### src/rtl/uart_rx_8bit_if.sv
// Serial-in / byte-out bundle between a UART line and the 8-bit load register it feeds.
interface uart_rx_8bit_if;
    logic       rx_in;
    logic [7:0] data_out;
    logic       load;
    logic       frame_err;
    logic       parity_err;
    logic       busy;

    modport master (
        output rx_in,
        input  data_out, load, frame_err, parity_err, busy
    );

    modport slave (
        input  rx_in,
        output data_out, load, frame_err, parity_err, busy
    );
endinterface

### src/rtl/uart_rx_8bit.sv
// UART receiver: 8 data bits LSB first, sampled mid-bit at CLKS_PER_BIT clocks per bit.
// Define UART_RX_PARITY_EN to expect an even-parity bit between the data and stop bits.
module uart_rx_8bit #(
    parameter int CLKS_PER_BIT = 16
) (
    input  logic          clk,
    input  logic          rst_n,
    uart_rx_8bit_if.slave bus
);
    localparam int CNT_W = $clog2(CLKS_PER_BIT);
    localparam logic [CNT_W-1:0] HALF_M1 = CNT_W'(CLKS_PER_BIT / 2 - 1);
    localparam logic [CNT_W-1:0] FULL_M1 = CNT_W'(CLKS_PER_BIT - 1);

    localparam logic [2:0] IDLE      = 3'd0;
    localparam logic [2:0] START     = 3'd1;
    localparam logic [2:0] DATA      = 3'd2;
    localparam logic [2:0] STOP      = 3'd3;
    localparam logic [2:0] WAIT_HIGH = 3'd4;
`ifdef UART_RX_PARITY_EN
    localparam logic [2:0] PARITY    = 3'd5;
`endif

    logic             sync1_q, sync2_q;
    logic [2:0]       state_q, state_d;
    logic [CNT_W-1:0] cnt_q, cnt_d;
    logic [2:0]       idx_q, idx_d;
    logic [7:0]       shreg_q, shreg_d;
    logic [7:0]       data_q, data_d;
    logic             load_q, load_d;
    logic             frame_err_q, frame_err_d;
`ifdef UART_RX_PARITY_EN
    logic             par_bad_q, par_bad_d;
    logic             parity_err_q, parity_err_d;
`endif
    logic             rx_s;

    assign rx_s = sync2_q;

    always_comb begin
        state_d     = state_q;
        cnt_d       = cnt_q;
        idx_d       = idx_q;
        shreg_d     = shreg_q;
        data_d      = data_q;
        load_d      = 1'b0;
        frame_err_d = 1'b0;
`ifdef UART_RX_PARITY_EN
        par_bad_d    = par_bad_q;
        parity_err_d = 1'b0;
`endif
        case (state_q)
            IDLE: begin
                if (!rx_s) begin
                    state_d = START;
                    cnt_d   = '0;
`ifdef UART_RX_PARITY_EN
                    par_bad_d = 1'b0;
`endif
                end
            end
            START: begin
                if (cnt_q == HALF_M1) begin
                    cnt_d   = '0;
                    idx_d   = 3'd0;
                    state_d = rx_s ? IDLE : DATA;
                end else begin
                    cnt_d = cnt_q + 1'b1;
                end
            end
            DATA: begin
                if (cnt_q == FULL_M1) begin
                    cnt_d          = '0;
                    shreg_d[idx_q] = rx_s;
                    idx_d          = idx_q + 3'd1;
                    if (idx_q == 3'd7) begin
`ifdef UART_RX_PARITY_EN
                        state_d = PARITY;
`else
                        state_d = STOP;
`endif
                    end
                end else begin
                    cnt_d = cnt_q + 1'b1;
                end
            end
`ifdef UART_RX_PARITY_EN
            PARITY: begin
                if (cnt_q == FULL_M1) begin
                    cnt_d     = '0;
                    par_bad_d = (rx_s != ^shreg_q);
                    state_d   = STOP;
                end else begin
                    cnt_d = cnt_q + 1'b1;
                end
            end
`endif
            STOP: begin
                // A low stop bit means a break or lost framing: park until the line recovers.
                if (cnt_q == FULL_M1) begin
                    cnt_d = '0;
                    if (!rx_s) begin
                        frame_err_d = 1'b1;
                        state_d     = WAIT_HIGH;
                    end
`ifdef UART_RX_PARITY_EN
                    else if (par_bad_q) begin
                        parity_err_d = 1'b1;
                        state_d      = IDLE;
                    end
`endif
                    else begin
                        data_d  = shreg_q;
                        load_d  = 1'b1;
                        state_d = IDLE;
                    end
                end else begin
                    cnt_d = cnt_q + 1'b1;
                end
            end
            WAIT_HIGH: begin
                if (rx_s) begin
                    state_d = IDLE;
                end
            end
            default: state_d = IDLE;
        endcase
    end

    always_ff @(posedge clk or negedge rst_n) begin
        if (!rst_n) begin
            sync1_q     <= 1'b1;
            sync2_q     <= 1'b1;
            state_q     <= IDLE;
            cnt_q       <= '0;
            idx_q       <= 3'd0;
            shreg_q     <= 8'h00;
            data_q      <= 8'h00;
            load_q      <= 1'b0;
            frame_err_q <= 1'b0;
`ifdef UART_RX_PARITY_EN
            par_bad_q    <= 1'b0;
            parity_err_q <= 1'b0;
`endif
        end else begin
            sync1_q     <= bus.rx_in;
            sync2_q     <= sync1_q;
            state_q     <= state_d;
            cnt_q       <= cnt_d;
            idx_q       <= idx_d;
            shreg_q     <= shreg_d;
            data_q      <= data_d;
            load_q      <= load_d;
            frame_err_q <= frame_err_d;
`ifdef UART_RX_PARITY_EN
            par_bad_q    <= par_bad_d;
            parity_err_q <= parity_err_d;
`endif
        end
    end

    assign bus.data_out  = data_q;
    assign bus.load      = load_q;
    assign bus.frame_err = frame_err_q;
    assign bus.busy      = (state_q != IDLE);
`ifdef UART_RX_PARITY_EN
    assign bus.parity_err = parity_err_q;
`else
    assign bus.parity_err = 1'b0;
`endif
endmodule

### src/flat_wrapper.sv
// flat-port wrapper written by rule: the top's interface ports become plain ports
module uart_rx_8bit_flat 
#(
    parameter int CLKS_PER_BIT = 16
)
  (clk, rst_n, bus_rx_in, bus_data_out, bus_load, bus_frame_err, bus_parity_err, bus_busy);
  uart_rx_8bit_if bus_i ();
  input  logic clk;
  input  logic rst_n;
  input wire logic [$bits(bus_i.rx_in)-1:0] bus_rx_in;
  output wire logic [$bits(bus_i.data_out)-1:0] bus_data_out;
  output wire logic [$bits(bus_i.load)-1:0] bus_load;
  output wire logic [$bits(bus_i.frame_err)-1:0] bus_frame_err;
  output wire logic [$bits(bus_i.parity_err)-1:0] bus_parity_err;
  output wire logic [$bits(bus_i.busy)-1:0] bus_busy;
  assign bus_i.rx_in = bus_rx_in;
  assign bus_data_out = bus_i.data_out;
  assign bus_load = bus_i.load;
  assign bus_frame_err = bus_i.frame_err;
  assign bus_parity_err = bus_i.parity_err;
  assign bus_busy = bus_i.busy;
  uart_rx_8bit #(.CLKS_PER_BIT(CLKS_PER_BIT)) u_core (.clk(clk), .rst_n(rst_n), .bus(bus_i));
endmodule
### config.mk
export PLATFORM = asap7
export DESIGN_NAME = uart_rx_8bit_flat
export DESIGN_NICKNAME = d
export VERILOG_FILES = /design/src/rtl/uart_rx_8bit_if.sv /design/src/rtl/uart_rx_8bit.sv /design/src/flat_wrapper.sv
export SDC_FILE = /design/constraint.sdc
export NUM_CORES = 1
export LEC_CHECK = 0
export ABC_AREA = 1
export BUFFER_PORTS_ARGS = -buffer_cell BUFx2_ASAP7_75t_R
export CAP_MARGIN = 20
export CORE_MARGIN = 1.2
export CORE_UTILIZATION = 23
export CORNER = BC
export DETAILED_ROUTE_END_ITERATION = 7
export PLACE_DENSITY = 0.45
export SETUP_SLACK_MARGIN = 20.0
export SKIP_LAST_GASP = 1
export SLEW_MARGIN = 40
export SYNTH_ARGS = -nofsm -noshare
export SYNTH_HDL_FRONTEND = slang
export SYNTH_SLANG_ARGS = --single-unit
### constraint.sdc
# times in ps, capacitances in fF
create_clock -name clk -period 320 [get_ports clk]
set_clock_uncertainty 15 [all_clocks]
set_input_delay 32 -clock clk [delete_from_list [all_inputs] [get_ports clk]]
set_output_delay 32 -clock clk [all_outputs]
set_load 3 [all_outputs]
==> run summary, run 1 <==
Slowest-stage cell, CP - DFFASRHQNx1
Fin crit share - 0.760
Vias/cell - 4.84
Minimum clock period after layout - 243 ps
Cells after Synth - 187
CP Launch Type - flop
Total negative setup slack - 0 ps
CP cell instances - NAND2x1, NOR2x1, INVx1, BUFx2
Pin count of the biggest net entering global routing - 31
# IOs - 15
Flops & latches, synth - 30
Max transition margin - 0.676
Crit-path max FO - 6
Core area - 108 um2
Sequential-to-total area share from yosys stat - 0.439
PnR worst setup slack - 76.7 ps
WP data required - 273 ps
CTS tree - built
Yosys warns - 1
# clock sinks - 30
Area contributors post-synth - DFFASRHQNx1 (44%), NAND2x1 (12%), NOR2x1 (6.7%), INVx1 (4.2%), OA21x2 (3.9%)
First-pass GRT wire length - 658 um
Worst Hold Class - primary input to async pin
TritonCTS buffer count - 5
Leak pwr - 14.3 nW
ANT cells - 0
Run status - complete, no violations
HPWL Detailed - 310 um
Wire per inst - 1.27 um
Crit path buf inv count - 2
Worst EP arrival - 196 ps
Vias in the first global route - 1375
Final Max Tran Viols - 0
Fraction of layout cells with a size suffix above 1 - 0.238
Gpl congestion - 0.537
Nets - 237
Max Buffers Root-to-Sink - 2
1st-iter DRT viols - 7
Num rows - 38
MaxCap Viol Count - 0
# resized after CTS - 0
GR Util All Layers - 0.0315
Setup WS pre-CTS - 94.4 ps
Yosys top cell area share - 0.439
Htree depth - 2
RSZ-0062 raised after global routing - false
DRC - 0
Synth area leader - DFFASRHQNx1
Height of the die - 13.0 um
Latest clock arrival within the worst-skew pair - 38 ps
Die Wd - 13.0 um
Initial core utilization - 0.240
Reg clk slew, reported paths - 22 ps
Vias after detailed routing - 1505
DRT Pass-1 Iters - 3
IO buf count - 13
Fin. Hold Viols - 0
Fmax - 4110 MHz
Core Util, Final - 0.282
Average cell area after synthesis - 0.139 um2
Final WL - 396 um
Final setup violation count - 0
Worst Tran Pin Value - 104 ps
Maximum VDD drop - 0.00425 V
Netlist cell types - 28
Post-CTS Repair Setup Buffers - 0
Total gr overflow - 0
Crit Path Class - flop to output port
Pwr Density - 16900 nW/um2
Fill cells - 514
Crit path max-delay family - flip-flops
Clock root buffer - BUFx2
Crit-path max cell delay - 75 ps
CP Capture Type - output port
Mapped Area - 25.9 um2
Final ANT Viol Nets - 0
Synthesis-to-layout area growth - 17.4%
Hold Buf Count CTS - 4
Die footprint - 169 um2
## registers in the layout, indices dropped and copies added, names as in the netlist
name and count:
u_core.cnt_q 4, u_core.sync1_q 1, u_core.bus.data_out 8, u_core.shreg_q 8
u_core.idx_q 3, u_core.state_q 3, u_core.bus.frame_err 1, u_core.bus.load 1
u_core.rx_s 1
## where the power goes
group	leakage [nW]	switching [mW]	internal [mW]
Sequential	3.13	0.0365	0.125
Combinational	10.7	0.175	0.0851
Clock	0.468	0.0523	0.0383
Total	14.3	0.264	0.249
## cells by family (layout without fill, tap and decap cells)
group	after synthesis	count (layout)	share of synthesized area
buffers and inverters	37	56	0.0934
AND/OR/NAND/NOR	88	88	0.344
flip-flops	30	30	0.439
other	2	31	0.00337
AO/OA/AOI/OAI	30	30	0.120
## final timing paths
| kind | depth (start not counted) | from | endpoint | slack [ps] |
|---|---|---|---|---|
| worst max-delay path | 4 | u_core.state_q[2] | bus_busy | 77 |
| worst min-delay path | 2 | rst_n | u_core.cnt_q[1] | 5 |
| worst max register to register | 3 | u_core.rx_s | u_core.bus.data_out[3] | 91 |
| worst min register to register | 1 | u_core.sync1_q | u_core.rx_s | 18 |
| max in group asynchronous | 2 | rst_n | u_core.rx_s | 241 |
| min in group clk | 4 | bus_rx_in | u_core.sync1_q | 12 |
## Yosys cell counts
library cell,count
OAI21x1,5
BUFx6f,3
NAND2x1,37
BUFx2,1
NAND3x1,3
OR3x1,7
AND2x2,4
AOI22x1,1
AND3x4,1
AO21x1,9
NAND2x2,4
NOR2x1,20
OR4x1,1
NAND3x2,1
TIEHIx1,1
DFFASRHQNx1,30
INVx4,1
BUFx12f,1
BUFx4f,1
OA21x2,10
TIELOx1,1
AOI21x1,5
NOR2x2,5
AND3x1,3
INVx2,4
NOR3x1,2
INVx1,25
INVx6,1
## cell usage in the layout (no fill, tap or decap), types with 2 or more instances in the layout
master / synthesis / routed
NOR2x2: 5 / 5
NAND3x1: 3 / 3
INVx2: 4 / 4
DFFASRHQNx1: 30 / 30
OAI21x1: 5 / 5
BUFx2: 1 / 22
AND3x1: 3 / 3
OA21x2: 10 / 10
INVx1: 25 / 25
AND2x2: 4 / 4
NAND2x2: 4 / 4
NAND2x1: 37 / 37
NOR3x1: 2 / 2
TIEHIx1: 1 / 30
AOI21x1: 5 / 5
NOR2x1: 20 / 20
INVx3: 0 / 2
AO21x1: 9 / 9
OR3x1: 7 / 7
## per-stage QoR
stage               cell area [um2]  hold WS, ps  total power [mW]  instances
finish                         30.4         4.57             0.513        311
global route                   30.4         4.49             0.539        311
CTS                            30.4         4.34             0.519        311
global placement               29.5         18.3             0.429        299
detailed placement             29.5         18.4             0.427        299
floorplan                      27.2        -8.79             0.404        216
## metal layers
metal	wire length [um]	track usage	vias up
M7	0	0	-
M6	0	0	0
M5	12	0.0147	0
M4	27	0.0133	10
M3	191	0.0580	41
M2	166	0.0696	821
M1	-	-	633
## cell type report
cell class / count / area (um2) / area share
Clock buffer: 6 / 0.539 / 0.0177
Clock inverter: 2 / 0.146 / 0.00479
Inverter: 31 / 1.53 / 0.0503
Multi-Input combinational cell: 118 / 12.0 / 0.396
Sequential cell: 30 / 11.4 / 0.374
Tap cell: 76 / 2.22 / 0.0728
Tie cell: 31 / 1.36 / 0.0445
Timing Repair Buffer: 17 / 1.24 / 0.0407
Note: power is estimated with default switching activity, not from simulation.
==> inputs of run 2 (changes only) <==
Clock period 320 ps to 250 ps, I/O delays scaled along.
==> run summary, run 2 (synthesis gave the netlist of run 1 again) <==
# IOs - 15
1st-iter DRT viols - 17
MaxCap Viol Count - 0
DRC - 0
Minimum clock period after layout - 212 ps
Core Util, Final - 0.289
Fin. Hold Viols - 0
Crit Path Class - flop to output port
Crit-path max FO - 5
Gpl congestion - 0.557
Fmax - 4710 MHz
Crit-path max cell delay - 65 ps
Final setup violation count - 0
Register area - 11.4 um2
Flop2flop setup slack - 42 ps
Die Wd - 13.0 um
WHS - 5.79 ps
M4 wire len - 26 um
Final ANT Viol Nets - 0
Total power - 690 uW
Area of the multi-input gates - 12.0 um2
R2R Path Start - u_core.state_q[1]
Final WL - 407 um
Worst Tran Pin Value - 85.4 ps
# resized after CTS - 0
Reg clk slew, reported paths - 22 ps
CP Launch Type - flop
Vias/cell - 4.83
Htree depth - 2
Worst Hold Class - primary input to async pin
Final Max Tran Viols - 0
Num rows - 38
Most common library cell in the layout ignoring fill and taps - NAND2x1
HPWL Detailed - 315 um
CTS tree - built
Pwr Density - 22100 nW/um2
CP Capture Type - output port
Latest clock arrival within the worst-skew pair - 37 ps
Critical Path Start - u_core.state_q[1]
Max transition margin - 0.733
Height of the die - 13.0 um
Die footprint - 169 um2
Pin count of the biggest net entering global routing - 25
DR WL M3 - 195 um
Maximum VDD drop - 0.00490 V
Slowest-stage cell, CP - DFFASRHQNx1
TritonCTS buffer count - 5
First-pass GRT wire length - 714 um
DRT Pass-1 Iters - 3
Worst EP arrival - 172 ps
Initial core utilization - 0.240
ANT cells - 0
Fill cells - 518
Vias after detailed routing - 1531
Max Buffers Root-to-Sink - 2
Top layer in use - M5
Leak pwr - 15.2 nW
Most frequent cells in the layout - NAND2x1 (37), DFFASRHQNx1 (30), TIEHIx1 (30), INVx1 (25), BUFx2 (24)
RSZ-0062 raised after global routing - false
Clock root buffer - BUFx2
# clock sinks - 30
Nets - 244
IO buf count - 13
WP data required - 210 ps
Synthesis-to-layout area growth - 20.2%
Run status - complete, no violations
Fraction of layout cells with a size suffix above 1 - 0.257
Core area - 108 um2
CP cell instances - INVx4, NOR2x1, INVx1, BUFx2
M2 WL - 173 um
GR Util All Layers - 0.0335
Fin crit share - 0.850
Wire per inst - 1.28 um
Total gr overflow - 0
Total negative setup slack - 0 ps
Vias in the first global route - 1532
run 2: cell type report:
cell class	instances	share of cell area
Sequential cell	30	0.365
Inverter	31	0.0491
Multi-Input combinational cell	118	0.386
Tie cell	31	0.0435
Timing Repair Buffer	24	0.0585
Clock buffer	7	0.0267
Tap cell	76	0.0711
run 2: critical path, delay by kind of cell, from the launching register on:
kind,cells,cell delay (ps)
and+or+nand+nor,1,18
DFF,1,65
buffers and inverters,3,51
run 2: power by group:
| part | total, mW | internal (mW) | switching [mW] |
|---|---|---|---|
| Combinational | 0.349 | 0.113 | 0.235 |
| Clock | 0.142 | 0.0806 | 0.0617 |
| Sequential | 0.199 | 0.160 | 0.0384 |
run 2: stage by stage:
stage               worst slack, ps  instances  cell area [um2]
finish                         37.6        317             31.2
floorplan                      56.6        216             27.2
CTS                            34.4        317             31.2
global route                   27.9        317             31.2
detailed placement             33.2        301             29.6
global placement               35.9        301             29.6
run 2: worst paths after layout:
path | cells past startpoint | end
setup / recovery | 4 | bus_busy
hold / removal | 3 | u_core.bus.frame_err
setup reg to reg | 7 | u_core.shreg_q[3]
hold reg to reg | 1 | u_core.rx_s
max in group asynchronous | 4 | u_core.cnt_q[0]
min in group clk | 4 | u_core.sync1_q
run 2: layer usage:
| layer | global-route usage | vias up |
|---|---|---|
| M1 | - | 646 |
| M2 | 0.0737 | 836 |
| M3 | 0.0647 | 39 |
| M4 | 0.0114 | 10 |
| M5 | 0.0145 | 0 |
| M6 | 0 | 0 |
| M7 | 0 | - |
run 2: repair_timing:
action	4_1_cts	5_1_grt
setup buffers	3	0
endpoints found under the hold margin	29	0
endpoints found under the setup margin	1	0
hold buffers	6	0
==> inputs of run 3 (changes only) <==
Clock period 250 ps to 200 ps, I/O delays scaled along.
==> run summary, run 3 (synthesis gave the netlist of run 1 again) <==
Worst EP arrival - 198 ps
Leak pwr - 19.8 nW
Clock power frac - 0.177
Max Buffers Root-to-Sink - 2
HPWL Detailed - 328 um
TritonCTS buffer count - 5
Most common library cell in the layout ignoring fill and taps - NAND2x1
Htree depth - 2
Post-DP Area - 30.5 um2
CP Capture Type - flop
CTS tree - built
Wire per inst - 1.33 um
Final setup violation count - 0
Crit-path max cell delay - 45 ps
Maximum VDD drop - 0.00625 V
Reg clk slew, reported paths - 24 ps
Power Internal - 588 uW
Gpl congestion - 0.518
Total gr overflow - 0
Most frequent cells in the layout - NAND2x1 (32), DFFASRHQNx1 (30), TIEHIx1 (30), BUFx2 (25)
P_sw - 477 uW
Die footprint - 169 um2
Die Wd - 13.0 um
IO buf count - 13
Pin count of the biggest net entering global routing - 21
Flop2flop setup slack - 12 ps
WP data required - 210 ps
Num rows - 38
Fraction of layout cells with a size suffix above 1 - 0.385
CP Launch Type - flop
Vias/cell - 4.76
ANT cells - 0
Part of the power in registers - 0.223
First-pass GRT wire length - 786 um
Worst Tran Pin Value - 69.3 ps
Final Max Tran Viols - 0
DRC - 0
CP cell instances - BUFx6f, BUFx3, AND3x4, AND3x2, BUFx6f, NAND2x1, OA21x2
DRT Pass-1 Iters - 2
Crit-path max FO - 6
Vias in the first global route - 1638
Switching Fraction - 0.448
GR Util All Layers - 0.0367
# IOs - 15
Height of the die - 13.0 um
Run status - complete, no violations
1st-iter DRT viols - 26
Final WL - 463 um
MaxCap Viol Count - 0
Minimum clock period after layout - 188 ps
Pwr Density - 30300 nW/um2
Combinational cell fraction of total power - 0.600
Clock root buffer - BUFx2
Total negative setup slack - 0 ps
Fin crit share - 0.940
# clock sinks - 30
RSZ-0062 raised after global routing - true
Final ANT Viol Nets - 0
Final instance area - 35.2 um2
Initial core utilization - 0.240
Placed cell count - 310
Worst Hold Class - primary input to async pin
Fmax - 5320 MHz
Core area - 108 um2
Latest clock arrival within the worst-skew pair - 38 ps
Fin. Hold Viols - 0
Crit Path Class - flop to flop
Synthesis-to-layout area growth - 35.8%
Slowest-stage cell, CP - DFFASRHQNx1
Vias after detailed routing - 1662
Nets - 275
Max transition margin - 0.783
Finished Layout Cells - 349
Most common cell on crit path - BUFx6f
## run 3: power by group through the flow
| stage | sequential (mW) | combinational (mW) | clock (mW) |
|---|---|---|---|
| floorplan | 0.249 | 0.397 | 0 |
| global placement | 0.243 | 0.471 | 0 |
| detailed placement | 0.243 | 0.470 | 0 |
| CTS | 0.238 | 0.620 | 0.195 |
| global route | 0.240 | 0.670 | 0.201 |
| finish | 0.237 | 0.640 | 0.189 |
## run 3: final cells by class
cell class	count	area, um2
clock buffer	7	0.831
clock inverter	1	0.0729
fill	507	72.8
inverter	31	1.57
multi-input combinational	118	12.5
sequential	30	11.4
tap	76	2.22
tie	31	1.36
timing repair buffer	55	5.25
## run 3: metrics by stage
| step | util | hold slack (ps) | power [mW] | worst slack [ps] |
|---|---|---|---|---|
| CTS | 0.322 | 8.26 | 1.05 | 12.0 |
| floorplan | - | -20.8 | 0.646 | 6.66 |
| detailed placement | 0.283 | 6.21 | 0.713 | 11.1 |
| finish | 0.326 | 7.64 | 1.07 | 12.0 |
| global route | 0.326 | 8.54 | 1.11 | 7.08 |
| global placement | 0.283 | 6.24 | 0.714 | 11.1 |
## run 3: repair_timing
action,CTS,global route
setup buffers,19,2
hold buffers,8,0
cloned,2,0
endpoints found under the setup margin,25,26
gates resized for setup,19,5
endpoints found under the hold margin,21,0
pin swaps,18,9
## run 3: final timing paths
| kind | startpoint | to | cells past startpoint |
|---|---|---|---|
| setup / recovery | u_core.state_q[2] | u_core.bus.data_out[5] | 7 |
| hold / removal | rst_n | u_core.bus.data_out[1] | 5 |
| setup reg to reg | u_core.state_q[2] | u_core.bus.data_out[5] | 7 |
| hold reg to reg | u_core.sync1_q | u_core.rx_s | 1 |
| max in group asynchronous | rst_n | u_core.sync1_q | 5 |
| min in group clk | bus_rx_in | u_core.sync1_q | 5 |
## run 3: worst max-delay path: cells and delay by family, from the launching register on
family / cells / cell delay, ps
AO/OA/AOI/OAI: 1 / 17
flip-flops: 1 / 45
AND/OR/NAND/NOR: 3 / 45
buffers and inverters: 3 / 51
## run 3: layer usage
layer	vias to the layer above	wire length (um)	track usage
M1	709	-	-
M2	903	197	0.0813
M3	40	228	0.0738
M4	10	24	0.0112
M5	0	12	0.0128
M6	0	0	0
M7	-	0	0
